<file path="src/rtl/alu_pkg.sv">
// Shared definitions for the ALU sequencer/arbiter: opcodes and FSM states.
package alu_pkg;

    // ALU select encodings, passed straight through to alu_s
    localparam logic [1:0] OP_MULT  = 2'b00;
    localparam logic [1:0] OP_ADD   = 2'b01;
    localparam logic [1:0] OP_NAND  = 2'b10;
    localparam logic [1:0] OP_PASSA = 2'b11;

    // Sequencer states
    typedef enum logic [1:0] {
        ST_IDLE = 2'd0,
        ST_EXEC = 2'd1,
        ST_RESP = 2'd2
    } state_t;

endpackage

</file>
<file path="src/rtl/rr_arb2.sv">
// Combinational 2-way round-robin picker. A lone valid requester always wins;
// when both are valid the priority pointer decides.
module rr_arb2
    import alu_pkg::*;
(
    input  logic       valid0,
    input  logic       valid1,
    input  logic       prio,
    output logic [1:0] gnt,
    output logic       owner
);

    // Select the owner index and its one-hot grant (no grant when idle)
    always_comb begin
        owner = 1'b0;
        gnt   = 2'b00;
        if (valid0 && valid1) begin
            owner = prio;
        end else if (valid1) begin
            owner = 1'b1;
        end
        if (valid0 || valid1) begin
            gnt = owner ? 2'b10 : 2'b01;
        end
    end

endmodule

</file>
<file path="src/rtl/alu_arbiter.sv">
// Sequencer that shares one external combinational 2-bit ALU between two
// valid/ready requesters. One operation at a time: IDLE -> EXEC -> RESP.
module alu_arbiter
    import alu_pkg::*;
#(
    parameter int CNT_W = 8
) (
    input  logic             clk,
    input  logic             rst_n,
    input  logic             req0_valid,
    output logic             req0_ready,
    input  logic [1:0]       req0_a,
    input  logic [1:0]       req0_b,
    input  logic [1:0]       req0_op,
    input  logic             req1_valid,
    output logic             req1_ready,
    input  logic [1:0]       req1_a,
    input  logic [1:0]       req1_b,
    input  logic [1:0]       req1_op,
    output logic             rsp0_valid,
    input  logic             rsp0_ready,
    output logic [3:0]       rsp0_y,
    output logic             rsp1_valid,
    input  logic             rsp1_ready,
    output logic [3:0]       rsp1_y,
    output logic [1:0]       alu_a,
    output logic [1:0]       alu_b,
    output logic [1:0]       alu_s,
    input  logic [3:0]       alu_y,
    output logic [CNT_W-1:0] gnt_cnt0,
    output logic [CNT_W-1:0] gnt_cnt1,
    output logic             busy
);

    state_t     state;
    logic       prio;
    logic       owner_q;
    logic [1:0] opnd_a;
    logic [1:0] opnd_b;
    logic [1:0] opnd_op;
    logic [3:0] result;
    logic [1:0] gnt;
    logic       owner;
    logic       rsp_fire;

    // Counters stick at all-ones instead of wrapping
    function automatic logic [CNT_W-1:0] sat_inc(input logic [CNT_W-1:0] c);
        return (&c) ? c : c + CNT_W'(1);
    endfunction

    rr_arb2 u_arb (
        .valid0 (req0_valid),
        .valid1 (req1_valid),
        .prio   (prio),
        .gnt    (gnt),
        .owner  (owner)
    );

    // Ready only in IDLE and only for the picked requester (which implies its valid)
    assign req0_ready = (state == ST_IDLE) && gnt[0];
    assign req1_ready = (state == ST_IDLE) && gnt[1];

    // ALU is always driven from the operand registers, which hold between ops
    assign alu_a = opnd_a;
    assign alu_b = opnd_b;
    assign alu_s = opnd_op;

    // Result is visible only on the owner's channel while its valid is up
    assign rsp0_y = rsp0_valid ? result : 4'd0;
    assign rsp1_y = rsp1_valid ? result : 4'd0;

    assign rsp_fire = owner_q ? rsp1_ready : rsp0_ready;

    // Sequencer FSM with registered operands, result, counters and status outputs
    always_ff @(posedge clk or negedge rst_n) begin
        if (!rst_n) begin
            state      <= ST_IDLE;
            prio       <= 1'b0;
            owner_q    <= 1'b0;
            opnd_a     <= 2'd0;
            opnd_b     <= 2'd0;
            opnd_op    <= 2'd0;
            result     <= 4'd0;
            gnt_cnt0   <= '0;
            gnt_cnt1   <= '0;
            rsp0_valid <= 1'b0;
            rsp1_valid <= 1'b0;
            busy       <= 1'b0;
        end else begin
            unique case (state)
                ST_IDLE: begin
                    if (|gnt) begin
                        opnd_a  <= owner ? req1_a  : req0_a;
                        opnd_b  <= owner ? req1_b  : req0_b;
                        opnd_op <= owner ? req1_op : req0_op;
                        owner_q <= owner;
                        if (owner) begin
                            gnt_cnt1 <= sat_inc(gnt_cnt1);
                        end else begin
                            gnt_cnt0 <= sat_inc(gnt_cnt0);
                        end
                        busy  <= 1'b1;
                        state <= ST_EXEC;
                    end
                end
                ST_EXEC: begin
                    result <= alu_y;
                    if (owner_q) begin
                        rsp1_valid <= 1'b1;
                    end else begin
                        rsp0_valid <= 1'b1;
                    end
                    state <= ST_RESP;
                end
                ST_RESP: begin
                    if (rsp_fire) begin
                        rsp0_valid <= 1'b0;
                        rsp1_valid <= 1'b0;
                        prio       <= ~owner_q;
                        busy       <= 1'b0;
                        state      <= ST_IDLE;
                    end
                end
                default: begin
                    state <= ST_IDLE;
                end
            endcase
        end
    end

endmodule

</file>
<file path="config.mk">
export PLATFORM = asap7
export DESIGN_NAME = alu_arbiter
export DESIGN_NICKNAME = d
export VERILOG_FILES = /design/src/rtl/alu_pkg.sv /design/src/rtl/rr_arb2.sv /design/src/rtl/alu_arbiter.sv
export SDC_FILE = /design/constraint.sdc
export NUM_CORES = 1
export LEC_CHECK = 0
export BUFFER_PORTS_ARGS = -buffer_cell BUFx2_ASAP7_75t_R
export CORE_ASPECT_RATIO = 1.5
export CORE_MARGIN = 1
export CORE_UTILIZATION = 30
export CORNER = BC
export CTS_BUF_LIST = BUFx8_ASAP7_75t_R
export DETAILED_ROUTE_END_ITERATION = 8
export PLACE_DENSITY_LB_ADDON = 0.1
export SLEW_MARGIN = 30
export SYNTH_ARGS = -nofsm -noshare
export SYNTH_HDL_FRONTEND = slang
export SYNTH_SLANG_ARGS = --single-unit
</file>
<file path="constraint.sdc">
# times in ps, capacitances in fF
create_clock -name clk -period 200 [get_ports clk]
set_clock_uncertainty 10 [all_clocks]
set_input_delay 20 -clock clk [delete_from_list [all_inputs] [get_ports clk]]
set_output_delay 20 -clock clk [all_outputs]
set_load 2 [all_outputs]
</file>
**After elaboration in Yosys (flattened, before gate mapping)**

Index checks and enable logic that the tools add are counted.

- Flip-flop bits (word level): 33
- Latch bits: 0
- RAM bits: 0
- ROM bits: 0
- Input port bits: 22
- Output and inout port bits: 35
- Logic and storage cells: 62
- Memories: 0

- Add/sub/neg operators: 2
- $mul: 0
- Divide/modulo/power cells: 0
- Order comparisons: 0
- Equality and inequality tests: 6
- Shift operators: 0
- Multiplexer cells: 20
- Bitwise operators: 4
- Reductions and logical operators: 18

Operators with widths:

| cell | count |
|---|---|
| $add A8 B1 Y8 const B | 2 |
| $reduce_and A8 Y1 | 2 |
| $mux W2 | 7 |
| $reduce_and A3 Y1 | 3 |
| $mux W4 | 2 |
| $reduce_and A4 Y1 | 2 |
| $mux W1 | 7 |
| $ne A2 B2 Y1 const B | 3 |
| $pmux W1 S2 | 3 |
| $pmux W2 S3 | 1 |
| $reduce_and A2 Y1 | 3 |
| $not A1 Y1 | 4 |
| $reduce_bool A2 Y1 | 2 |
| $logic_and A1 B1 Y1 | 3 |
| $eq A2 B1 Y1 const B | 1 |
| $eq A2 B2 Y1 const B | 1 |
| $logic_not A2 Y1 | 1 |
| $ne A2 B1 Y1 const B | 1 |
| $reduce_or A2 Y1 | 1 |
| $logic_or A1 B1 Y1 | 1 |

**Logic depth before layout (Yosys ltp)**

Gate-level depths: netlist of run 1.

- Word-level depth: 7
- Depth in mapped cells: 6
- Depth with buffers taken out: 4

**Cells and area by module**

A second synthesis of run 1 with hierarchy kept.

- Cells, all modules: 184
- Area total of the unflattened synthesis: 26.040 um^2

Modules (own cells, without submodules):

| module | instances | cells each | area an instance (um^2) | seq. area each (um^2) |
|---|---|---|---|---|
| alu_arbiter | 1 | 180 | 25.690 | 12.510 |
| rr_arb2 | 1 | 4 | 0.350 | 0.000 |

**Worst setup path after synthesis of run 1**

No wires, ideal clock.

- Path type: reg2reg
- Start point: register prio
- End point: register gnt_cnt1[3]
- Setup time: 15.3 ps
- Arrival time: 152.6 ps
- Data required time: 174.7 ps
- Slack: 22.1 ps
- Stages on the path, launching flop included: 6
- Path buffers: 1
- Period minus slack after synthesis: 177.9 ps
- Path through: DFFASRHQNx1 AND2x4 OR3x1 BUFx6f OR5x1 XNOR2x1

- Cells in the longest elaborated chain, start to end: 5

Ends and longest elaborated chain:

| element | line | text |
|---|---|---|
| start, declared | alu_arbiter.sv:36 | `logic prio;` |
| start signal, assigned | alu_arbiter.sv:119 | `prio <= ~owner_q;` |
| $mux W1 (*) | rr_arb2.sv:17 | `if (valid0 && valid1) begin` |
| $mux W2 | rr_arb2.sv:23 | `gnt = owner ? 2'b10 : 2'b01;` |
| $mux W2 | rr_arb2.sv:22 | `if (valid0 \|\| valid1) begin` |
| $reduce_or A2 Y1 | alu_arbiter.sv:92 | `if (\|gnt) begin` |
| $reduce_and A4 Y1 (no source line) (*) | - |  |
| end signal, assigned | alu_arbiter.sv:98 | `gnt_cnt1 <= sat_inc(gnt_cnt1);` |
| end, declared | alu_arbiter.sv:31 | `output logic [CNT_W-1:0] gnt_cnt1,` |

Every way passes the cells marked *; elsewhere a longest branch is shown, timed or not.
A chain may end at the register's enable or synchronous reset.

**Worst setup path in the final report of run 1**

- Start point: register state[1]
- End point: output port req0_ready

- Cells in the longest elaborated chain, start to end: 2

Ends and longest elaborated chain:

| element | line | text |
|---|---|---|
| start, declared | alu_arbiter.sv:35 | `state_t state;` |
| start signal, assigned | alu_arbiter.sv:77 | `state <= ST_IDLE;` |
| start signal, assigned | alu_arbiter.sv:103 | `state <= ST_EXEC;` |
| start signal, assigned | alu_arbiter.sv:113 | `state <= ST_RESP;` |
| $logic_not A2 Y1 | alu_arbiter.sv:60 | `assign req0_ready = (state == ST_IDLE) && gnt[0];` |
| $logic_and A1 B1 Y1 | alu_arbiter.sv:60 |  |
| end, declared | alu_arbiter.sv:11 | `output logic req0_ready,` |

No other way between the ends.

==> impl_metrics.csv, run 1 <==
group,metric,value,unit
route,routed_via_density,4.99,
floorplanning,boundaryPins,57,
critical_path,worstSetupPathType,"flip-flop to output pin",
critical_path,worst_setup_path_end_kind,"output pin",
clocking,cts_buffers,5,
synth,yosys_warnings,1,
cells_and_area,regArea,12.5,um2
timing,setup_viol,0,
power,ir_worst_vdd,8.40,mV
route,dr.pass1.iters,3,
cells_and_area,syn2layout_area_growth,38.5,%
global_routing,grt_max_degree,34,
timing,drv_slew,0,
synth,synthTopCellsByArea,"DFFASRHQNx1 48%, AND2x2 5.7%, INVx1 5.7%",
power,power_density,43100,nW/um2
power,p_leak,17.9,nW
synth,yosys.area.top_type,"DFFASRHQNx1",
global_routing,overflow,0,
critical_path,startpoint_type,"flip-flop",
clocking,cts-root-buf,"BUFx8",
clocking,path_clk_slew,10,ps
synth,synth-main-ff-cell,"DFFASRHQNx1",
cells_and_area,finalNetCount,310,
clocking,cts_tree,"built",
placement,routabilityCongestion,0.505,
synth,synth.most_common_cell,"INVx1",
floorplanning,row_count,42,
floorplanning,initial_core_util,30.6,%
route,remaining_drc_errors,0,
route,m2_length,176,um
timing,rsz0062_at_grt,"false",
hold_path,hold_class,"input port to flip-flop",
critical_path,critical_path_required,170,ps
synth,yosysSeqAreaShare,47.6,%
timing,clock.fmax,5310,MHz
floorplanning,die_h,13.5,um
placement,post-dp-hpwl,397,um
status,status,"completed",
timing,worst_pin_slew,113,ps
floorplanning,dieArea,130,um2
global_routing,grt_pass1_wl,844,um
synth,ys_ff_latch,33,
floorplanning,design.core.area,85.7,um2
route,totalWireLength,518,um
timing,whs,1.52,ps
timing,post-route-period-util,94.1,%
route,via_count,1856,
cells_and_area,multi_input_area,11.7,um2
route,m4_length,39,um
run,cap_violations,0,
floorplanning,die_w,9.64,um
cells_and_area,fillers,479,
clocking,htreeDepth,2,
route,first_iter_violations,8,
placement,numPortBuffers,56,
cells_and_area,antenna_cells,0,
timing,period_needed,188,ps
clocking,cts.sinks,33,
global_routing,grt_pass1_vias,1927,
synth,netlist_area,26.3,um2
timing,setup-tns-final,0,ps
clocking,cts_buffer_depth,2,
cells_and_area,drive_above_1_share,40.3,%
clocking,clock_latency,36,ps
synth,synthCells,180,
synth,ys_types,29,
synth,synth_top_area_share,47.6,%
route,wl_per_cell,1.39,um
critical_path,cp_max_fo,7,
timing,hold_viol,0,
synth,syn_area_per_cell,0.146,um2
cells_and_area,post-route-util,42.4,%
route,wl_m3,263,um
timing,slew_headroom,64.6,%
critical_path,arrival,158,ps
route,drt.antenna.violating_nets,0,
global_routing,grt.total_usage,5.30,%
synth,synth_common_cells,"34 x INVx1, 33 x DFFASRHQNx1, 17 x AND2x2, 16 x NOR2x1, 11 x NAND2x1",
synth,synthArstFlopShare,100,%
[path summary, 6_finish.rpt]
check                                          start                       to  slack, ps  cells after the start
worst max-delay path            state[1]$_DFFE_PN0P_               req0_ready         12                      4
worst min-delay path                        alu_y[0]    result[0]$_DFFE_PN0P_          2                      3
worst max register to register  state[1]$_DFFE_PN0P_  gnt_cnt0[5]$_DFFE_PN0P_         13                      6
worst min register to register      busy$_DFFE_PN0P_         busy$_DFFE_PN0P_         30                      1
max in group asynchronous                      rst_n     alu_a[1]$_DFFE_PN0P_        153                      2
min in group asynchronous                      rst_n    result[3]$_DFFE_PN0P_          6                      2
[cell type report]
| type | count | area share [%] |
|---|---|---|
| Tie cell | 33 | 3.97 |
| Clock inverter | 1 | 0.120 |
| Timing Repair Buffer | 75 | 15.6 |
| Inverter | 34 | 4.09 |
| Multi-Input combinational cell | 106 | 32.2 |
| Tap cell | 84 | 6.74 |
| Clock buffer | 6 | 2.89 |
| Sequential cell | 33 | 34.4 |
[routing by layer]
layer	up-vias	share of wire, %	global-route usage, %
M1	741	-	-
M2	988	34	9.67
M3	87	51	10.8
M4	40	7.5	2.54
M5	0	7.5	2.94
M6	0	0	0
M7	-	0	0
[worst max-delay path: stages (launching register included)]
cell	delay, ps
DFFASRHQNx1	51
NAND2x1	21
AOI211x1	12
BUFx3	20
BUFx2	17
[cell usage in the layout, fill, tap and decap left out]
master,n
AND2x2,17
AND2x4,1
AND3x1,4
AND4x1,3
AND5x1,1
AO21x1,8
AOI211x1,1
AOI21x1,4
BUFx2,65
BUFx3,9
BUFx6f,1
BUFx8,6
DFFASRHQNx1,33
INVx1,35
NAND2x1,11
NAND3x1,2
NOR2x1,16
OA21x2,3
OA31x2,6
OAI21x1,3
OAI22x1,3
OR2x2,3
OR3x1,3
OR3x2,3
OR4x1,3
OR4x2,1
OR5x1,2
TIEHIx1,33
XNOR2x1,7
XNOR2x2,1
[report_power, final]
| part | switching (mW) | internal [mW] | total, mW |
|---|---|---|---|
| combinational | 0.381 | 0.392 | 0.772 |
| sequential | 0.136 | 0.439 | 0.575 |
| clock | 0.0825 | 0.136 | 0.219 |
[through the flow]
step	power [mW]	instance area, um2	std cells	setup slack, ps
5_1_grt	1.63	36.4	372	5.29
3_3_place_gp	1.34	34.1	350	15.4
4_1_cts	1.57	36.0	368	2.97
3_5_place_dp	1.34	34.1	350	13.9
6_report	1.57	36.4	372	11.8
2_1_floorplan	1.13	27.7	212	22.1
[cells by family after synthesis]
group / synth area share (%)
flops: 47.6
buf+inv: 7.66
compound gates: 14.3
xor+xnor: 5.27
other cells: 0.167
simple gates: 25.0
[what timing repair did]
action                                  CTS  global route
setup buffers                             2             4
hold buffers                              9             0
pin swaps                                 1             1
gates resized for setup                   1             0
endpoints found under the setup margin    1             1
hold endpoints to repair                 38             0
[flip-flops by register name, summed over array words and instances (netlist names), 2 cells and up]
| signal | cells |
|---|---|
| alu_a | 2 |
| alu_b | 2 |
| alu_s | 2 |
| gnt_cnt0 | 8 |
| gnt_cnt1 | 8 |
| result | 4 |
| state | 2 |
Power figures use the tool's default switching activity.
==> inputs of run 2 (changes only) <==
--- a/config.mk
+++ b/config.mk
@@ -10,7 +10,6 @@
 export CORE_MARGIN = 1
 export CORE_UTILIZATION = 30
 export CORNER = BC
-export CTS_BUF_LIST = BUFx8_ASAP7_75t_R
 export DETAILED_ROUTE_END_ITERATION = 8
 export PLACE_DENSITY_LB_ADDON = 0.1
 export SLEW_MARGIN = 30
==> impl_metrics.csv, run 2 (synthesis results as in run 1) <==
group,metric,value,unit
global_routing,overflow,0,
timing,whs,-1.74,ps
clocking,cts_tree,"built",
global_routing,grt_max_degree,34,
timing,setup_viol,0,
clocking,cts.sinks,33,
timing,rsz0062_at_grt,"false",
cells_and_area,fillers,488,
floorplanning,boundaryPins,57,
cells_and_area,finalNetCount,326,
status,status,"complete, but fails checks",
timing,post-route-period-util,96.9,%
timing,period_needed,194,ps
cells_and_area,drive_above_1_share,44.1,%
route,routed_via_density,5.03,
power,p_leak,18.4,nW
floorplanning,die_h,13.5,um
placement,post-dp-hpwl,397,um
hold_path,hold_class,"input port to async pin",
critical_path,worst_setup_path_end_kind,"output pin",
cells_and_area,largestRegisters,"gnt_cnt0 x8, gnt_cnt1 x8, result x4",
route,wl_m3,272,um
power,ir_worst_vdd,7.98,mV
cells_and_area,post-route-util,43.4,%
clocking,cts_buffer_depth,2,
timing,slew_headroom,62.7,%
cells_and_area,regArea,12.5,um2
cells_and_area,final_cell_mix,"81 x BUFx2, 33 x INVx1, 33 x DFFASRHQNx1, 33 x TIEHIx1, 17 x AND2x2",
timing,clock.fmax,5160,MHz
timing,drv_slew,0,
clocking,clock_latency,41,ps
cells_and_area,stdcell_count,388,
timing,worst_pin_slew,119,ps
floorplanning,design.core.area,85.7,um2
route,drt.antenna.violating_nets,0,
clocking,cts-root-buf,"BUFx4",
run,cap_violations,0,
floorplanning,die_w,9.64,um
status,violations,"negative hold slack",
route,dr.pass1.iters,2,
floorplanning,row_count,42,
cells_and_area,design_area,37.2,um2
timing,hold_viol,5,
cells_and_area,final_common_cell,"BUFx2",
cells_and_area,antenna_cells,0,
global_routing,grt_pass1_vias,2015,
critical_path,startpoint_type,"flip-flop",
timing,setup-tns-final,0,ps
power,power_density,42100,nW/um2
route,first_iter_violations,12,
critical_path,worstSetupPathType,"flip-flop to output pin",
placement,dp_cells,350,
critical_path,cp_max_fo,7,
placement,place_area,34.1,um2
global_routing,grt_pass1_wl,881,um
route,totalWireLength,534,um
route,wl_per_cell,1.38,um
placement,numPortBuffers,56,
route,m2_length,185,um
global_routing,grt.total_usage,5.51,%
floorplanning,dieArea,130,um2
critical_path,critical_path_required,170,ps
clocking,htreeDepth,2,
route,via_count,1952,
route,remaining_drc_errors,0,
clocking,path_clk_slew,15,ps
global_routing,grt_use_m3,11.3,%
global_routing,m4_usage,2.35,%
floorplanning,initial_core_util,30.6,%
global_routing,m2_usage,10.3,%
placement,routabilityCongestion,0.505,
route,m4_length,38,um
clocking,cts_buffers,5,
critical_path,arrival,164,ps
critical_path,rr_worst_depth,7,
global_routing,grt-busiest-layer,"M3",
cells_and_area,multi_input_area,11.7,um2
cells_and_area,syn2layout_area_growth,41.8,%
==> run 2: critical path, stage by stage, from the launching register on <==
cell and delay (ps):
DFFASRHQNx1 46, AND2x4 20, OR3x2 32, INVx2 9, BUFx2 15
==> run 2: worst paths after layout <==
path	to	from	slack, ps
max	req1_ready	prio$_DFFE_PN0P_	6
min	gnt_cnt1[0]$_DFFE_PN0P_	rst_n	-2
max reg2reg	gnt_cnt0[5]$_DFFE_PN0P_	prio$_DFFE_PN0P_	7
min reg2reg	busy$_DFFE_PN0P_	busy$_DFFE_PN0P_	30
max in group asynchronous	alu_b[1]$_DFFE_PN0P_	rst_n	157
min in group clk	state[1]$_DFFE_PN0P_	rsp1_ready	2
==> run 2: layer usage <==
metal	vias up	share of wire, %
M6	0	0
M2	1054	35
M3	82	51
M4	42	7.1
M7	-	0
M1	774	-
M5	0	6.9
==> run 2: report_power, final <==
group	total [mW]	leakage, nW	switching [mW]	internal, mW
logic	0.830	13.8	0.399	0.431
clock network	0.168	0.576	0.0796	0.0885
registers	0.568	3.99	0.130	0.437
total	1.57	18.4	0.609	0.957
==> run 2: repair_timing <==
item,4_1_cts,5_1_grt
hold buffers,24,0
setup endpoints to repair,2,1
setup buffers,5,2
pin swaps,1,1
hold endpoints to repair,44,0
resized for setup,2,0
==> run 2: layout make-up <==
| class | count | share of cell area (%) |
|---|---|---|
| flip-flops and latches | 33 | 33.6 |
| multi-input cells | 106 | 31.5 |
| tie cells | 33 | 3.88 |
| well taps | 84 | 6.58 |
| repair buffers | 91 | 18.4 |
| clock buffers | 7 | 2.04 |
| inverters | 34 | 4.03 |
==> run 2: stage by stage <==
stage,setup WS [ps],total power [mW]
5_1_grt,0.274,1.63
2_1_floorplan,22.1,1.13
6_report,6.18,1.57
4_1_cts,3.03,1.57
3_5_place_dp,13.9,1.34
3_3_place_gp,15.4,1.34
